==> config.mk <==
export PLATFORM = asap7
export DESIGN_NAME = coin_input_conditioner
export DESIGN_NICKNAME = d
export VERILOG_FILES = /design/src/rtl/coin_input_conditioner.sv
export SDC_FILE = /design/constraint.sdc
export NUM_CORES = 1
export LEC_CHECK = 0
export BUFFER_PORTS_ARGS = -buffer_cell BUFx2_ASAP7_75t_R
export CAP_MARGIN = 20
export CORE_MARGIN = 2.5
export CORE_UTILIZATION = 57
export CORNER = BC
export CTS_BUF_LIST = BUFx16f_ASAP7_75t_R
export CTS_CLUSTER_SIZE = 12
export DETAILED_ROUTE_END_ITERATION = 8
export PLACE_DENSITY = 0.85
export SYNTH_ARGS = -nofsm -noshare
export SYNTH_HDL_FRONTEND = slang
export SYNTH_SLANG_ARGS = --single-unit
export TNS_END_PERCENT = 1
==> constraint.sdc <==
# times in ps, capacitances in fF
create_clock -name CLK -period 230 [get_ports CLK]
set_input_delay 23 -clock CLK [delete_from_list [all_inputs] [get_ports CLK]]
set_output_delay 23 -clock CLK [all_outputs]
set_load 3 [all_outputs]
==> src/rtl/coin_input_conditioner.sv <==
// coin_input_conditioner: synchronise, debounce and arbitrate four coin
// buttons into one-hot single-cycle coin strobes with saturating counters.
module coin_input_conditioner #(
  parameter int DEBOUNCE_CYCLES = 4,
  parameter int HOLDOFF_CYCLES  = 8,
  parameter int CNT_W           = 8
) (
  input  logic             CLK,
  input  logic             RST,
  input  logic             Enable,
  input  logic             OneDollarIn,
  input  logic             FiftyCentsIn,
  input  logic             TenCentsIn,
  input  logic             FiveCentsIn,
  output logic             CoinValid,
  output logic [3:0]       Coins,
  output logic [7:0]       CoinValue,
  output logic             Reject,
  output logic [CNT_W-1:0] AcceptCount,
  output logic [CNT_W-1:0] RejectCount
);

  localparam int DW =
    (DEBOUNCE_CYCLES > 1) ? $clog2(DEBOUNCE_CYCLES) : 1;
  localparam int HW =
    (HOLDOFF_CYCLES > 0) ? $clog2(HOLDOFF_CYCLES + 1) : 1;
  localparam logic [DW-1:0] DB_LAST = DW'(DEBOUNCE_CYCLES - 1);
  localparam logic [HW-1:0] HO_LOAD = HW'(HOLDOFF_CYCLES);
  localparam logic [HW-1:0] HO_ONE  = HW'(1);

  typedef enum logic [1:0] {
    IDLE,
    WAIT_RELEASE,
    HOLDOFF
  } state_t;

  logic [3:0]    raw;
  logic [3:0]    s1;
  logic [3:0]    s2;
  logic [3:0]    db;
  logic [DW-1:0] cnt [4];
  logic [HW-1:0] hcnt;
  logic          db_any;
  logic          db_one;
  state_t        state;

  assign raw    = {OneDollarIn, FiftyCentsIn, TenCentsIn, FiveCentsIn};
  assign db_any = |db;
  assign db_one = db_any && ((db & (db - 4'd1)) == 4'd0);

  function automatic logic [7:0] cents(input logic [3:0] c);
    logic [7:0] v;
    v = 8'd0;
    unique case (1'b1)
      c[3]:    v = 8'd100;
      c[2]:    v = 8'd50;
      c[1]:    v = 8'd10;
      c[0]:    v = 8'd5;
      default: v = 8'd0;
    endcase
    return v;
  endfunction

  // A level flips only after DEBOUNCE_CYCLES consecutive differing samples.
  always_ff @(posedge CLK) begin
    if (RST) begin
      s1 <= '0;
      s2 <= '0;
      db <= '0;
      for (int i = 0; i < 4; i++) cnt[i] <= '0;
    end else begin
      s1 <= raw;
      s2 <= s1;
      for (int i = 0; i < 4; i++) begin
        if (s2[i] == db[i]) begin
          cnt[i] <= '0;
        end else if (cnt[i] == DB_LAST) begin
          db[i]  <= s2[i];
          cnt[i] <= '0;
        end else begin
          cnt[i] <= cnt[i] + 1'b1;
        end
      end
    end
  end

  always_ff @(posedge CLK) begin
    if (RST) begin
      state       <= IDLE;
      hcnt        <= '0;
      CoinValid   <= 1'b0;
      Coins       <= '0;
      CoinValue   <= '0;
      Reject      <= 1'b0;
      AcceptCount <= '0;
      RejectCount <= '0;
    end else begin
      CoinValid <= 1'b0;
      Coins     <= '0;
      CoinValue <= '0;
      Reject    <= 1'b0;
      unique case (state)
        IDLE: begin
          if (!Enable) begin
            if (db_any) state <= WAIT_RELEASE;
          end else if (db_one) begin
            CoinValid <= 1'b1;
            Coins     <= db;
            CoinValue <= cents(db);
            state     <= WAIT_RELEASE;
            if (AcceptCount != '1)
              AcceptCount <= AcceptCount + 1'b1;
          end else if (db_any) begin
            Reject <= 1'b1;
            state  <= WAIT_RELEASE;
            if (RejectCount != '1)
              RejectCount <= RejectCount + 1'b1;
          end
        end
        WAIT_RELEASE: begin
          if (!db_any && Enable) begin
            if (HOLDOFF_CYCLES == 0) begin
              state <= IDLE;
            end else begin
              hcnt  <= HO_LOAD;
              state <= HOLDOFF;
            end
          end
        end
        HOLDOFF: begin
          // Any activity during holdoff restarts the release wait.
          if (db_any || !Enable) begin
            state <= WAIT_RELEASE;
          end else if (hcnt <= HO_ONE) begin
            state <= IDLE;
          end else begin
            hcnt <= hcnt - 1'b1;
          end
        end
        default: state <= IDLE;
      endcase
    end
  end

endmodule
==> asap7_excerpts/config.mk <==
# Some lines of asap7/config.mk
# A value set with ?= is a default, which the design's own settings replace.
export DONT_USE_CELLS          = *x1p*_ASAP7* *xp*_ASAP7*
export DONT_USE_CELLS          += SDF* ICG*
export IO_PLACER_H             ?= M4
export IO_PLACER_V             ?= M5
export MIN_ROUTING_LAYER       ?= M2
export MIN_CLK_ROUTING_LAYER   ?= M4
export MAX_ROUTING_LAYER       ?= M7
==> asap7_excerpts/tech.lef <==
# Some lines of asap7/lef/asap7_tech_1x_201209.lef
LAYER M1
  TYPE ROUTING ;
  DIRECTION VERTICAL ;
  PITCH 0.036 ;
  WIDTH 0.018 ;
END M1
LAYER M2
  TYPE ROUTING ;
  DIRECTION HORIZONTAL ;
  WIDTH 0.018 ;
  PITCH 0.045 0.036 ;
END M2
LAYER M3
  TYPE ROUTING ;
  DIRECTION VERTICAL ;
  PITCH 0.036 ;
  WIDTH 0.018 ;
END M3
LAYER M4
  TYPE ROUTING ;
  DIRECTION HORIZONTAL ;
  PITCH 0.048 ;
  WIDTH 0.024 ;
END M4
LAYER M5
  TYPE ROUTING ;
  DIRECTION VERTICAL ;
  PITCH 0.048 ;
  WIDTH 0.024 ;
END M5
LAYER M6
  TYPE ROUTING ;
  DIRECTION HORIZONTAL ;
  PITCH 0.064 ;
  WIDTH 0.032 ;
END M6
LAYER M7
  TYPE ROUTING ;
  DIRECTION VERTICAL ;
  PITCH 0.064 ;
  WIDTH 0.032 ;
  TYPE ROUTING ;
  DIRECTION VERTICAL ;
END M7
# Some lines of asap7/lef/asap7sc7p5t_28_R_1x_220121a.lef
SITE asap7sc7p5t
  CLASS CORE ;
  SIZE 0.054 BY 0.270 ;
END asap7sc7p5t
==> asap7_excerpts/setRC.tcl <==
# Some lines of asap7/setRC.tcl
# Resistance in kohm and capacitance in fF, per um of wire. Final timing uses extracted values instead.
set_layer_rc -layer M2 -resistance 4.62311E-02 -capacitance 1.84542E-01
set_layer_rc -layer M3 -resistance 3.63251E-02 -capacitance 1.53955E-01
set_layer_rc -layer M4 -resistance 2.03083E-02 -capacitance 1.89434E-01
set_layer_rc -layer M5 -resistance 1.93005E-02 -capacitance 1.71593E-01
set_layer_rc -layer M6 -resistance 1.18619E-02 -capacitance 1.76146E-01
set_layer_rc -layer M7 -resistance 1.25311E-02 -capacitance 1.47030E-01
set_wire_rc -signal -resistance 3.23151E-02 -capacitance 1.73323E-01
set_wire_rc -clock -resistance 5.13971E-02 -capacitance 1.44549E-01
==> asap7_excerpts/cells.lib <==
/* Parts of the Liberty data used for synthesis and timing (excerpt, values as in the source). It
   holds, for a selection of cell families, the type with the most instances after synthesis of run
   1. It also covers part of the worst setup path after layout of run 1. Delay tables are given for
   some arcs of that path, cut to the rows and columns near its slews and loads. Of an arc's
   conditions, only those that set its delay on the path are kept. All files have the units and
   conditions of the first. Other cells, attributes and tables are omitted. */
/* asap7/lib/NLDM/asap7sc7p5t_INVBUF_RVT_FF_nldm_220122.lib.gz */
library (asap7sc7p5t_INVBUF_RVT_FF_nldm_211120) {
  delay_model : table_lookup;
  capacitive_load_unit (1,ff);
  leakage_power_unit : "1pW";
  time_unit : "1ps";
  voltage_unit : "1V";
  input_threshold_pct_fall : 50;
  input_threshold_pct_rise : 50;
  nom_temperature : 0;
  nom_voltage : 0.77;
  output_threshold_pct_fall : 50;
  output_threshold_pct_rise : 50;
  slew_lower_threshold_pct_fall : 10;
  slew_lower_threshold_pct_rise : 10;
  slew_upper_threshold_pct_fall : 90;
  slew_upper_threshold_pct_rise : 90;
  operating_conditions (PVT_0P77V_0C) {
    process : 1;
    temperature : 0;
    voltage : 0.77;
  }
  cell (INVx1_ASAP7_75t_R) {
    area : 0.04374;
    leakage_power () {
      value : 32.6162;
    }
    pin (Y) {
      direction : output;
      function : "!A";
      max_capacitance : 46.08;
    }
    pin (A) {
      direction : input;
      capacitance : 0.683716;
      rise_capacitance : 0.683678;
      fall_capacitance : 0.683716;
    }
  }
}
/* asap7/lib/NLDM/asap7sc7p5t_OA_RVT_FF_nldm_211120.lib.gz */
library (asap7sc7p5t_OA_RVT_FF_nldm_211120) {
  lu_table_template (delay_template_7x7_x1) {
    variable_1 : input_net_transition;
    variable_2 : total_output_net_capacitance;
  }
  cell (OA211x2_ASAP7_75t_R) {
    area : 0.11664;
    pin (Y) {
      direction : output;
      function : "(A1 * B * C) + (A2 * B * C)";
      max_capacitance : 92.16;
      timing () {
        related_pin : "A2";
        timing_sense : positive_unate;
        timing_type : combinational;
        cell_fall (delay_template_7x7_x1) {
          index_1 ("5, 10");
          index_2 ("1.44, 2.88");
          values ( \
            "22.2619, 25.0591", \
            "23.5575, 26.3436" \
          );
        }
      }
      timing () {
        related_pin : "C";
        timing_sense : positive_unate;
        timing_type : combinational;
        when : "(A1 * A2 * B)";
        cell_fall (delay_template_7x7_x1) {
          index_1 ("40, 80");
          index_2 ("1.44, 2.88, 5.76");
          values ( \
            "39.046, 41.9706, 46.5695", \
            "51.105, 54.2167, 59.0118" \
          );
        }
      }
    }
    pin (A1) {
      direction : input;
      capacitance : 0.541166;
      rise_capacitance : 0.536639;
      fall_capacitance : 0.541166;
    }
    pin (A2) {
      direction : input;
      capacitance : 0.570419;
      rise_capacitance : 0.570067;
      fall_capacitance : 0.570419;
    }
    pin (B) {
      direction : input;
      capacitance : 0.437017;
      rise_capacitance : 0.437017;
      fall_capacitance : 0.430291;
    }
    pin (C) {
      direction : input;
      capacitance : 0.447261;
      rise_capacitance : 0.447261;
      fall_capacitance : 0.439142;
    }
  }
}
/* asap7/lib/NLDM/asap7sc7p5t_SIMPLE_RVT_FF_nldm_211120.lib.gz */
library (asap7sc7p5t_SIMPLE_RVT_FF_nldm_250407) {
  lu_table_template (delay_template_7x7) {
    variable_1 : input_net_transition;
    variable_2 : total_output_net_capacitance;
  }
  cell (NOR2x1_ASAP7_75t_R) {
    area : 0.08748;
    cell_leakage_power : 45.8729;
    leakage_power () {
      value : 45.8729;
    }
    pin (Y) {
      direction : output;
      function : "(!A * !B)";
      max_capacitance : 46.08;
    }
    pin (A) {
      direction : input;
      capacitance : 1.08944;
      rise_capacitance : 1.05275;
      fall_capacitance : 1.08944;
    }
    pin (B) {
      direction : input;
      capacitance : 1.10419;
      rise_capacitance : 1.10419;
      fall_capacitance : 1.10223;
    }
  }
  cell (OR2x2_ASAP7_75t_R) {
    area : 0.08748;
    pin (Y) {
      direction : output;
      function : "(A) + (B)";
      max_capacitance : 92.16;
      timing () {
        related_pin : "B";
        timing_sense : positive_unate;
        timing_type : combinational;
        cell_fall (delay_template_7x7) {
          index_1 ("5, 10, 20");
          index_2 ("1.44, 2.88");
          values ( \
            "16.225, 18.6723", \
            "17.7157, 20.1673", \
            "20.7449, 23.1828" \
          );
        }
      }
    }
    pin (A) {
      direction : input;
      capacitance : 0.574119;
      rise_capacitance : 0.561511;
      fall_capacitance : 0.574119;
    }
    pin (B) {
      direction : input;
      capacitance : 0.572042;
      rise_capacitance : 0.572042;
      fall_capacitance : 0.571471;
    }
  }
  cell (OR2x6_ASAP7_75t_R) {
    area : 0.17496;
    pin (Y) {
      direction : output;
      function : "(A) + (B)";
      max_capacitance : 184.32;
      timing () {
        related_pin : "B";
        timing_sense : positive_unate;
        timing_type : combinational;
        cell_fall (delay_template_7x7) {
          index_1 ("10, 20, 40");
          index_2 ("2.88, 5.76");
          values ( \
            "19.5842, 21.6025", \
            "21.9088, 23.9224", \
            "25.7401, 27.8116" \
          );
        }
      }
    }
    pin (A) {
      direction : input;
      capacitance : 1.11296;
      rise_capacitance : 1.11296;
      fall_capacitance : 1.11205;
    }
    pin (B) {
      direction : input;
      capacitance : 1.10821;
      rise_capacitance : 1.08337;
      fall_capacitance : 1.10821;
    }
  }
  cell (OR4x1_ASAP7_75t_R) {
    area : 0.10206;
    pin (Y) {
      direction : output;
      function : "(A) + (B) + (C) + (D)";
      max_capacitance : 46.08;
      timing () {
        related_pin : "B";
        timing_sense : positive_unate;
        timing_type : combinational;
        cell_fall (delay_template_7x7) {
          index_1 ("5, 10, 20");
          index_2 ("1.44, 2.88");
          values ( \
            "26.6206, 31.3224", \
            "27.5613, 32.2623", \
            "29.6945, 34.3977" \
          );
        }
      }
    }
    pin (A) {
      direction : input;
      capacitance : 0.65693;
      rise_capacitance : 0.65693;
      fall_capacitance : 0.65538;
    }
    pin (B) {
      direction : input;
      capacitance : 0.613645;
      rise_capacitance : 0.602144;
      fall_capacitance : 0.613645;
    }
    pin (C) {
      direction : input;
      capacitance : 0.612334;
      rise_capacitance : 0.599666;
      fall_capacitance : 0.612334;
    }
    pin (D) {
      direction : input;
      capacitance : 0.630443;
      rise_capacitance : 0.61667;
      fall_capacitance : 0.630443;
    }
  }
}
/* asap7/lib/NLDM/asap7sc7p5t_SEQ_RVT_FF_nldm_220123.lib */
library (asap7sc7p5t_SEQ_RVT_FF_nldm_220123) {
  lu_table_template (delay_template_7x7) {
    variable_1 : input_net_transition;
    variable_2 : total_output_net_capacitance;
  }
  cell (DFFHQNx1_ASAP7_75t_R) {
    area : 0.2916;
    leakage_power () {
      value : 150.698;
    }
    pin (QN) {
      direction : output;
      function : "IQN";
      max_capacitance : 46.08;
      timing () {
        related_pin : "CLK";
        timing_sense : non_unate;
        timing_type : rising_edge;
        cell_fall (delay_template_7x7) {
          index_1 ("5, 10");
          index_2 ("5.76, 11.52");
          values ( \
            "50.4255, 65.2031", \
            "51.954, 66.7169" \
          );
        }
      }
    }
    pin (CLK) {
      direction : input;
      capacitance : 0.52201;
      rise_capacitance : 0.517449;
      fall_capacitance : 0.52201;
    }
    pin (D) {
      direction : input;
      capacitance : 0.62135;
      rise_capacitance : 0.62135;
      fall_capacitance : 0.619256;
    }
    ff (IQN,IQNN) {
      clocked_on : "CLK";
      next_state : "!D";
    }
  }
}
-- Cells and area after synthesis of run 1, for the excerpt's cell types
- cells by type (cell ; count ; total area (um2)):
    DFFHQNx1 ; 51 ; 14.872
    INVx1 ; 33 ; 1.443
    NOR2x1 ; 18 ; 1.575
    OA211x2 ; 9 ; 1.050
    OR4x1 ; 5 ; 0.510
    OR2x2 ; 4 ; 0.350
    OR2x6 ; 1 ; 0.175
    types not in the excerpt (28) ; 111 ; 12.189
    total ; 232 ; 32.163

-- Cell delays on the worst setup path of the routed design of run 1
Loads are pin plus wire capacitance. Wire resistance can move a delay away from a plain table lookup.
- path type: reg2reg
- launch clock arrival: 32.4 ps
- arcs (cell ; arc ; transitions ; wire delay to the input (ps) ; slew at the input (ps) ; fanout ; load capacitance (fF) ; arc delay (ps)):
    DFFHQNx1 ; CLK -> QN ; rise -> fall ; 0.0 ; 10.0 ; 8 ; 6.77 ; 54.2
    OA211x2 ; C -> Y ; fall -> fall ; 0.6 ; 44.6 ; 3 ; 3.53 ; 44.3
    OR2x6 ; B -> Y ; fall -> fall ; 0.3 ; 17.0 ; 6 ; 5.21 ; 22.6
    OR4x1 ; B -> Y ; fall -> fall ; 0.5 ; 10.6 ; 2 ; 1.72 ; 28.6
    OR2x2 ; B -> Y ; fall -> fall ; 0.1 ; 15.6 ; 2 ; 1.88 ; 20.1
    OA211x2 ; A2 -> Y ; fall -> fall ; 0.2 ; 9.6 ; 1 ; 0.67 ; 22.0
- arrival: 225.9 ps
- required time: 259.1 ps
- path slack: 33.2 ps

==> flow_metrics.env, run 1 <==
export IMPL_status="finished clean"
export IMPL_post_layout_total_power_mw=0.691
export IMPL_cts_repair_resize_count=0
export IMPL_firstDrtPassIters=4
export IMPL_synthesis_nets=239
export IMPL_cts_tree="done"
export IMPL_route_vias_total=1881
export IMPL_rsz_0062_raised_after_global_routing="no"
export IMPL_yosys_area_top_type="DFFHQNx1_ASAP7_75t_R"
export IMPL_route_antenna_remaining_nets=0
export IMPL_crit_type="register to register"
export IMPL_post_route_period_util_pct=85.6
export IMPL_netlist_top_cells_area="DFFHQNx1_ASAP7_75t_R 46%, NOR2x1_ASAP7_75t_R 4.9%, AND3x1_ASAP7_75t_R 4.6%"
export IMPL_yosys_area_top_type_share_pct=46.2
export IMPL_global_route_usage_total_pct=4.38
export IMPL_post_synthesis_share_of_cell_area_spent_on_xor_and_xnor_gates_pct=7.57
export IMPL_cts_buffers_inserted=5
export IMPL_path_clk_slew_ps=10
export IMPL_cts_root_buffer_cell="BUFx16f_ASAP7_75t_R"
export IMPL_path_type_of_the_worst_min_delay_path="primary input to register"
export IMPL_max_slew_margin_pct=84.6
export IMPL_ys_types=35
export IMPL_gpl_final_weighted_congestion=0.499
export IMPL_chipWidth_um=12.5
export IMPL_number_of_remaining_drc_errors=0
export IMPL_die_area_um2=157
export IMPL_cp_arrival_ps=226
export IMPL_hold_viol_final=0
export IMPL_grt_start_max_net_pins=25
export IMPL_via_count_of_the_first_global_routing_pass=1830
export IMPL_syn_area_um2=32.2
export IMPL_synth_comb_area_leader="simple AND/OR/NAND/NOR gates"
export IMPL_worstPathMaxFanout=8
export IMPL_synth_fa_ha_area_share_pct=0
export IMPL_detailedRoute_firstIterationViolations=35
export IMPL_synth_ff_latch_count=51
export IMPL_max_slew_worst_pin_slew_ps=49.2
export IMPL_place_hpwl_um=417
export IMPL_worst_setup_sp_type="register"
export IMPL_leakage_power_total_nw=24.3
export IMPL_ir_drop_mv=5.69
export IMPL_final_min_clock_period_ps=197
export IMPL_share_of_the_synthesized_area_in_compound_gates_ao_oa_aoi_oai_pct=11.3
export IMPL_asyncSetResetFlopFracSynth_pct=0
export IMPL_placement_io_buffers=35
export IMPL_globalRoute_totalOverflow=0
export IMPL_cts_hold_repair_buffers=0
export IMPL_layout_drive_gt1_share_pct=38.5
export IMPL_die_span_in_y_um=12.5
export IMPL_route_detailed_wl_per_inst_um=1.65
export IMPL_ys_top_cells_by_count="51 x DFFHQNx1_ASAP7_75t_R, 33 x INVx1_ASAP7_75t_R, 18 x NOR2x1_ASAP7_75t_R"
export IMPL_multiInputGateArea_um2=14.3
export IMPL_cts_htree_levels=2
export IMPL_ys_flop_type="DFFHQNx1_ASAP7_75t_R"
export IMPL_timing_reg2reg_setup_slack_ps=33
export IMPL_crit_required_ps=259
export IMPL_area_growth_syn_to_layout_pct=15.6
export IMPL_post_synth_cell_area_avg_um2=0.139
export IMPL_worstSetupEndpointType="register"
export IMPL_nets=271
export IMPL_via_per_inst=5.90
export IMPL_synth_simple_area_share_pct=25.7
export IMPL_worst_skew_pair_late_latency_ps=32
export IMPL_boundaryPins=37
export IMPL_synthesis_yosys_warnings=1
export IMPL_seqCellArea_um2=14.9
export IMPL_floorplan_rows=27
export IMPL_initial_utilization_pct=59.2
export IMPL_powerDensity_nw_per_um2=18600
export IMPL_clock_tree_buffer_depth=2
export IMPL_synth_most_common_cell="DFFHQNx1_ASAP7_75t_R"
export IMPL_setup_total_negative_slack_ps=0
export IMPL_global_route_wire_length_before_repair_um=860
export IMPL_drv_slew=0
export IMPL_fillCellCount=277
export IMPL_postSynthCellCount=232
export IMPL_clkSinkCount=51
export IMPL_max_clock_freq_mhz=5080
export IMPL_insertedDiodeCount=0
export IMPL_floorplan_core_area_um2=54.3
export IMPL_yosysSeqAreaShare_pct=46.2
export IMPL_max_cap_violations=0
export IMPL_total_setup_buffers_inserted_after_cts=0
export IMPL_wirelength_um=526
export IMPL_setup_viol_count_final=0
export IMPL_skew_ps=2.33
[critical path, stage by stage (launching register included)]
cell and delay [ps]:
DFFHQNx1_ASAP7_75t_R 54, OA211x2_ASAP7_75t_R 44, OR2x6_ASAP7_75t_R 23, OR4x1_ASAP7_75t_R 29, OR2x2_ASAP7_75t_R 20, OA211x2_ASAP7_75t_R 22
[final timing paths]
path | startpoint | to | cells past startpoint
worst max-delay path | db[0] | RejectCount[6] | 5
worst min-delay path | FiftyCentsIn | s1[2] | 2
worst max register to register | db[0] | RejectCount[6] | 5
worst min register to register | s1[1] | s2[1] | 1
[logic make-up after synthesis]
kind of cell / count (synthesis)
buffers and inverters: 49
other: 1
AO/OA/AOI/OAI: 31
flip-flops: 51
XOR/XNOR: 15
AND/OR/NAND/NOR: 85
[per-layer routing]
metal,track usage (%),vias to the layer above,wire [um]
M2,8.19,972,189
M6,0,0,0
M3,8.27,83,238
M5,2.09,0,27
M7,0,-,0
M4,2.96,22,71
M1,-,804,-
[final cells by class]
cell class / count / area share, %
Clock buffer: 5 / 4.31
Clock inverter: 3 / 0.510
Inverter: 34 / 4.04
Multi-Input combinational cell: 131 / 38.6
Sequential cell: 51 / 40.0
Tap cell: 54 / 4.24
Tie cell: 1 / 0.118
Timing Repair Buffer: 40 / 8.20
[metrics by stage]
step / instance area (um^2) / instances / util [%] / setup WS [ps] / hold slack [ps]
after floorplan: 32.2 / 232 / - / 43.8 / 25.2
after global placement: 35.4 / 311 / 65.1 / 31.9 / 33.3
after detailed placement: 35.4 / 311 / 65.1 / 28.7 / 33.4
after CTS: 37.2 / 319 / 68.4 / 33.9 / 1.71
after global routing: 37.2 / 319 / 68.4 / 27.8 / 0.121
final: 37.2 / 319 / 68.4 / 33.2 / 1.77
[registers in the layout, indices dropped and copies added (netlist names)]
| register | count |
|---|---|
| Coins | 4 |
| CoinValue | 3 |
| state | 2 |
| s2 | 4 |
| CoinValid | 1 |
| RejectCount | 8 |
| cnt | 8 |
| AcceptCount | 8 |
| hcnt | 4 |
| s1 | 4 |
| Reject | 1 |
| db | 4 |
[power by group]
| part | switching (mW) | leakage (nW) | internal [mW] |
|---|---|---|---|
| combinational | 0.00977 | 14.1 | 0.00907 |
| sequential | 0.00246 | 8.38 | 0.339 |
| clock | 0.128 | 1.74 | 0.203 |
[cell usage in the layout (no fill, tap or decap), drive strengths merged]
master	Yosys	final
OR3	5	5
AND4	1	1
AOI21	4	4
OA221	1	1
NAND2	10	10
OA21	6	6
AND3	18	18
OR4	7	7
TIELO	1	1
OR5	2	2
OAI21	4	4
NOR3	3	3
INV	34	37
NOR2	18	18
BUF	15	45
AOI221	1	1
OR2	5	5
AND2	13	13
DFFHQN	51	51
XOR2	8	8
XNOR2	7	7
AOI211	1	1
OA211	9	9
AND5	2	2
NAND3	1	1
AO21	5	5
(Power assumes the default switching activity.)
==> run 2, diff against run 1 <==
--- a/config.mk
+++ b/config.mk
@@ -5,15 +5,16 @@
 export SDC_FILE = /design/constraint.sdc
 export NUM_CORES = 1
 export LEC_CHECK = 0
+export ABC_AREA = 1
 export BUFFER_PORTS_ARGS = -buffer_cell BUFx2_ASAP7_75t_R
 export CAP_MARGIN = 20
 export CORE_MARGIN = 2.5
-export CORE_UTILIZATION = 57
+export CORE_UTILIZATION = 58
 export CORNER = BC
 export CTS_BUF_LIST = BUFx16f_ASAP7_75t_R
 export CTS_CLUSTER_SIZE = 12
 export DETAILED_ROUTE_END_ITERATION = 8
-export PLACE_DENSITY = 0.85
+export PLACE_DENSITY = 0.81
 export SYNTH_ARGS = -nofsm -noshare
 export SYNTH_HDL_FRONTEND = slang
 export SYNTH_SLANG_ARGS = --single-unit
==> flow_metrics.env, run 2 <==
export IMPL_cts_repair_resize_count=0
export IMPL_clkSinkCount=51
export IMPL_cp_arrival_ps=213
export IMPL_post_route_period_util_pct=84.0
export IMPL_number_of_remaining_drc_errors=0
export IMPL_worst_setup_sp_type="register"
export IMPL_status="finished clean"
export IMPL_boundaryPins=37
export IMPL_die_span_in_y_um=13.0
export IMPL_ir_drop_mv=5.08
export IMPL_cts_tree="done"
export IMPL_cts_buffers_inserted=5
export IMPL_max_cap_violations=0
export IMPL_asyncSetResetFlopFracSynth_pct=0
export IMPL_final_cell_mix="51 x DFFHQNx1_ASAP7_75t_R, 48 x INVx1_ASAP7_75t_R, 39 x NAND2x1_ASAP7_75t_R, 35 x BUFx2_ASAP7_75t_R, 31 x NOR2x1_ASAP7_75t_R"
export IMPL_clock_tree_buffer_depth=2
export IMPL_max_slew_margin_pct=79.1
export IMPL_die_area_um2=168
export IMPL_detailedRoute_firstIterationViolations=60
export IMPL_yosys_area_top_type="DFFHQNx1_ASAP7_75t_R"
export IMPL_worst_setup_path_startpoint="db[3]"
export IMPL_reg2reg_depth=7
export IMPL_floorplan_core_area_um2=59.6
export IMPL_via_count_of_the_first_global_routing_pass=2075
export IMPL_place_hpwl_um=437
export IMPL_yosys_area_top_type_share_pct=40.3
export IMPL_largest_registers="AcceptCount (8), RejectCount (8), cnt (8)"
export IMPL_m3_length_um=238
export IMPL_placement_io_buffers=35
export IMPL_worstPathMaxFanout=8
export IMPL_worst_skew_pair_late_latency_ps=32
export IMPL_max_clock_freq_mhz=5180
export IMPL_synthesis_nets=295
export IMPL_route_vias_total=2065
export IMPL_syn_area_um2=36.9
export IMPL_via_per_inst=5.51
export IMPL_setup_viol_count_final=0
export IMPL_cts_root_buffer_cell="BUFx16f_ASAP7_75t_R"
export IMPL_yosysSeqAreaShare_pct=40.3
export IMPL_global_route_usage_total_pct=4.25
export IMPL_timing_reg2reg_setup_slack_ps=37
export IMPL_final_hold_worst_slack_ps=2.90
export IMPL_powerDensity_nw_per_um2=16400
export IMPL_m2_length_um=230
export IMPL_setup_total_negative_slack_ps=0
export IMPL_leakage_power_total_nw=26.1
export IMPL_firstDrtPassIters=4
export IMPL_cts_htree_levels=2
export IMPL_postSynthCellCount=288
export IMPL_fillCellCount=321
export IMPL_crit_type="register to register"
export IMPL_max_slew_worst_pin_slew_ps=66.8
export IMPL_route_antenna_remaining_nets=0
export IMPL_r2r_start="db[3]"
export IMPL_area_growth_syn_to_layout_pct=13.0
export IMPL_mostFrequentLayoutCell="DFFHQNx1_ASAP7_75t_R"
export IMPL_cts_hold_repair_buffers=0
export IMPL_synth_ff_latch_count=51
export IMPL_initial_utilization_pct=61.8
export IMPL_post_layout_total_power_mw=0.685
export IMPL_chipWidth_um=13.0
export IMPL_ys_top_cells_by_count="51 x DFFHQNx1_ASAP7_75t_R, 47 x INVx1_ASAP7_75t_R, 39 x NAND2x1_ASAP7_75t_R"
export IMPL_synth_most_common_cell="DFFHQNx1_ASAP7_75t_R"
export IMPL_nets=326
export IMPL_crit_required_ps=250
export IMPL_skew_ps=1.88
export IMPL_grt_start_max_net_pins=18
export IMPL_ys_types=25
export IMPL_route_detailed_wl_per_inst_um=1.45
export IMPL_gpl_final_weighted_congestion=0.530
export IMPL_hold_viol_final=0
export IMPL_synthesis_yosys_warnings=1
export IMPL_ys_flop_type="DFFHQNx1_ASAP7_75t_R"
export IMPL_path_clk_slew_ps=9
export IMPL_drv_slew=0
export IMPL_global_route_wire_length_before_repair_um=933
export IMPL_layout_drive_gt1_share_pct=30.7
export IMPL_total_setup_buffers_inserted_after_cts=0
export IMPL_final_min_clock_period_ps=193
export IMPL_worst_setup_path_endpoint="RejectCount[4]"
export IMPL_worstSetupEndpointType="register"
export IMPL_post_synth_cell_area_avg_um2=0.128
export IMPL_insertedDiodeCount=0
export IMPL_rsz_0062_raised_after_global_routing="no"
export IMPL_wirelength_um=544
export IMPL_routed_wl_m4_um=52
export IMPL_netlist_top_cells_area="DFFHQNx1_ASAP7_75t_R 40%, NAND2x1_ASAP7_75t_R 9.3%, NOR2x1_ASAP7_75t_R 7.4%"
export IMPL_floorplan_rows=28
export IMPL_globalRoute_totalOverflow=0
export IMPL_path_type_of_the_worst_min_delay_path="primary input to register"
export IMPL_r2r_end="RejectCount[4]"
## run 2: changes by cell type after synthesis, sizes merged, moves of 5 or more
cell and change:
AND3 -8, AOI21 +18, INV +17, NAND2 +34
NOR2 +21, OR2 -5, OR3 -5, OR4 -6
XNOR2 -7
## run 2: cell families after synthesis
logic type / after synthesis / synth area share [%]
AOI/OAI and AO/OA: 51 / 15.5
buffers and inverters: 65 / 10.1
and+or+nand+nor: 108 / 28.7
xor gates and xnor gates: 12 / 5.22
DFF: 51 / 40.3
other: 1 / 0.119
## run 2: stage by stage
stage	cell area, um^2	worst slack [ps]	cells	utilization [%]
6_report	41.6	36.8	375	69.9
5_1_grt	41.6	28.0	375	69.9
4_1_cts	41.6	37.4	375	69.9
3_5_place_dp	39.9	39.1	368	67.0
3_3_place_gp	39.9	41.2	368	67.0
2_1_floorplan	36.9	58.4	288	-
## run 2: worst max-delay path, cell delays in order, from the launching register on
cell and delay [ps]:
DFFHQNx1_ASAP7_75t_R 61, NAND2x2_ASAP7_75t_R 28, NOR2x1_ASAP7_75t_R 18, NOR2x2_ASAP7_75t_R 18, NAND2x2_ASAP7_75t_R 12, NOR2x2_ASAP7_75t_R 19
OAI21x1_ASAP7_75t_R 13, AOI21x1_ASAP7_75t_R 10
## run 2: worst min path at each step
stage	startpoint	to	slack, ps	depth (start not counted)
global placement	s1[3]	s2[3]	33	1
global route	FiveCentsIn	s1[0]	1	2
CTS	TenCentsIn	s1[1]	2	2
floorplan	FiveCentsIn	s1[0]	25	1
detailed placement	s1[2]	s2[2]	33	1
finish	FiveCentsIn	s1[0]	3	2
## run 2: area by class of cell
cell class | count | area (um^2) | area share [%]
repair buffers | 38 | 2.81 | 6.76
inverters | 51 | 2.33 | 5.60
well taps | 56 | 1.63 | 3.92
multi-input cells | 171 | 18.2 | 43.8
tie cells | 1 | 0.0437 | 0.105
flip-flops and latches | 51 | 14.9 | 35.7
clock inverters | 2 | 0.117 | 0.280
clock buffers | 5 | 1.60 | 3.85
## run 2: layer usage
| layer | share of wire [%] | global-route usage [%] | up-vias |
|---|---|---|---|
| M1 | - | - | 931 |
| M2 | 42 | 8.81 | 1052 |
| M3 | 44 | 7.91 | 60 |
| M4 | 9.6 | 2.67 | 22 |
| M5 | 4.4 | 1.48 | 0 |
| M6 | 0 | 0 | 0 |
| M7 | 0 | 0 | - |
## run 2: where the power goes
part	total [mW]	switching, mW	internal, mW
logic	0.0191	0.0114	0.00765
clock network	0.324	0.123	0.201
registers	0.341	0.00186	0.339
==> run 3, diff against run 2 <==
--- a/config.mk
+++ b/config.mk
@@ -9,12 +9,12 @@
 export BUFFER_PORTS_ARGS = -buffer_cell BUFx2_ASAP7_75t_R
 export CAP_MARGIN = 20
 export CORE_MARGIN = 2.5
-export CORE_UTILIZATION = 58
+export CORE_UTILIZATION = 52
 export CORNER = BC
 export CTS_BUF_LIST = BUFx16f_ASAP7_75t_R
 export CTS_CLUSTER_SIZE = 12
 export DETAILED_ROUTE_END_ITERATION = 8
-export PLACE_DENSITY = 0.81
+export PLACE_DENSITY = 0.77
 export SYNTH_ARGS = -nofsm -noshare
 export SYNTH_HDL_FRONTEND = slang
 export SYNTH_SLANG_ARGS = --single-unit
==> constraint.sdc (replaced) <==
# times in ps, capacitances in fF
create_clock -name CLK -period 170 [get_ports CLK]
set_input_delay 17 -clock CLK [delete_from_list [all_inputs] [get_ports CLK]]
set_output_delay 17 -clock CLK [all_outputs]
set_load 3 [all_outputs]
==> flow_metrics.env, run 3 (synthesized netlist as in run 2, its figures left out) <==
export IMPL_via_per_inst=5.51
export IMPL_max_slew_worst_pin_slew_ps=52.4
export IMPL_cts_buffers_inserted=5
export IMPL_violations="negative setup slack"
export IMPL_worst_setup_sp_type="register"
export IMPL_setup_viol_count_final=4
export IMPL_path_type_of_the_worst_min_delay_path="primary input to register"
export IMPL_hold_viol_final=0
export IMPL_clock_tree_buffer_depth=2
export IMPL_crit_required_ps=190
export IMPL_final_cell_mix="49 x DFFHQNx1_ASAP7_75t_R, 48 x INVx1_ASAP7_75t_R, 39 x BUFx2_ASAP7_75t_R, 38 x NAND2x1_ASAP7_75t_R, 31 x NOR2x1_ASAP7_75t_R"
export IMPL_post_route_period_util_pct=100
export IMPL_cp_arrival_ps=191
export IMPL_timing_final_ws_setup_ps=-0.449
export IMPL_global_route_usage_total_pct=4.24
export IMPL_cts_tree="done"
export IMPL_boundaryPins=37
export IMPL_die_area_um2=180
export IMPL_skew_ps=2.01
export IMPL_clkSinkCount=51
export IMPL_insertedDiodeCount=0
export IMPL_cts_root_buffer_cell="BUFx16f_ASAP7_75t_R"
export IMPL_cts_htree_levels=2
export IMPL_post_layout_total_power_mw=0.930
export IMPL_largest_registers="AcceptCount (8), RejectCount (8), cnt (8)"
export IMPL_via_count_of_the_first_global_routing_pass=2231
export IMPL_globalRoute_totalOverflow=0
export IMPL_initial_utilization_pct=54.4
export IMPL_ir_drop_mv=7.58
export IMPL_drv_slew=0
export IMPL_detailedRoute_firstIterationViolations=32
export IMPL_grt_start_max_net_pins=25
export IMPL_area_growth_syn_to_layout_pct=19.8
export IMPL_route_vias_total=2226
export IMPL_route_detailed_wl_per_inst_um=1.48
export IMPL_max_cap_violations=0
export IMPL_wirelength_um=599
export IMPL_number_of_remaining_drc_errors=0
export IMPL_worstPathMaxFanout=7
export IMPL_floorplan_core_area_um2=67.8
export IMPL_fillCellCount=361
export IMPL_worst_skew_pair_late_latency_ps=32
export IMPL_leakage_power_total_nw=29.6
export IMPL_crit_type="register to register"
export IMPL_status="finished, violations left"
export IMPL_max_clock_freq_mhz=5870
export IMPL_die_span_in_y_um=13.4
export IMPL_nets=351
export IMPL_chipWidth_um=13.4
export IMPL_route_antenna_remaining_nets=0
export IMPL_floorplan_rows=30
export IMPL_powerDensity_nw_per_um2=21100
export IMPL_placement_io_buffers=35
export IMPL_worstSetupEndpointType="register"
export IMPL_final_core_utilization_pct=65.1
export IMPL_global_route_wire_length_before_repair_mm=1.01
export IMPL_mostFrequentLayoutCell="DFFHQNx1_ASAP7_75t_R"
export IMPL_path_clk_slew_ps=9
export IMPL_final_hold_worst_slack_ps=8.79
export IMPL_gpl_final_weighted_congestion=0.541
export IMPL_max_slew_margin_pct=83.6
export IMPL_firstDrtPassIters=3
export IMPL_final_min_clock_period_ps=170
export IMPL_rsz_0062_raised_after_global_routing="yes"
export IMPL_total_setup_buffers_inserted_after_cts=0
export IMPL_layout_drive_gt1_share_pct=36.9
export IMPL_place_hpwl_um=472
run 3: metal layers:
metal / up-vias / wire [um] / track usage (%)
M7: - / 0 / 0
M6: 0 / 0 / 0
M5: 0 / 21 / 1.46
M4: 20 / 64 / 2.44
M3: 70 / 279 / 7.89
M2: 1157 / 234 / 9.00
M1: 979 / - / -
run 3: cell type report:
cell class	instances	area [um^2]	area share, %
clock buffers	5	1.60	3.63
flip-flops and latches	51	14.9	33.7
multi-input cells	171	18.4	41.7
tie cells	1	0.0437	0.0990
inverters	51	2.33	5.28
repair buffers	63	5.00	11.3
well taps	60	1.75	3.96
clock inverters	2	0.117	0.264
run 3: through the flow:
step / TNS, ps / setup WS, ps / area (um^2) / instances
after global placement: 0 / 1.74 / 42.1 / 393
after detailed placement: 0 / 1.26 / 42.1 / 393
after CTS: 0 / 0.598 / 44.1 / 404
final: -0.976 / -0.449 / 44.2 / 404
after floorplan: 0 / 4.04 / 37.0 / 288
after global routing: -51.9 / -5.26 / 44.2 / 404
run 3: where the power goes:
part / internal (mW) / switching, mW / total (mW)
Sequential: 0.459 / 0.00252 / 0.462
Combinational: 0.0135 / 0.0166 / 0.0301
Clock: 0.272 / 0.166 / 0.438
run 3: what timing repair did:
| action | 4_1_cts | 5_1_grt |
|---|---|---|
| setup endpoints to repair | 0 | 21 |
| gates resized for setup | 0 | 3 |
| endpoints found under the hold margin | 4 | 0 |
| hold buffers | 4 | 0 |
run 3: final timing paths:
kind / startpoint / endpoint / slack (ps) / cells past startpoint
worst min register to register: s1[2] / s2[2] / 32 / 1
worst max register to register: db[0] / RejectCount[4] / -0.4 / 7
worst max-delay path: db[0] / RejectCount[4] / -0.4 / 7
worst min-delay path: TenCentsIn / s1[1] / 9 / 3
run 3: critical path, cell delays in order, from the launching register on:
cell and delay, ps:
DFFHQNx1_ASAP7_75t_R 47, NAND2x2_ASAP7_75t_R 25, NOR2x2_ASAP7_75t_R 14, NOR2x2_ASAP7_75t_R 17, NAND2x2_ASAP7_75t_R 11, NOR2x2_ASAP7_75t_R 19, OAI21x1_ASAP7_75t_R 13, AOI21x1_ASAP7_75t_R 10
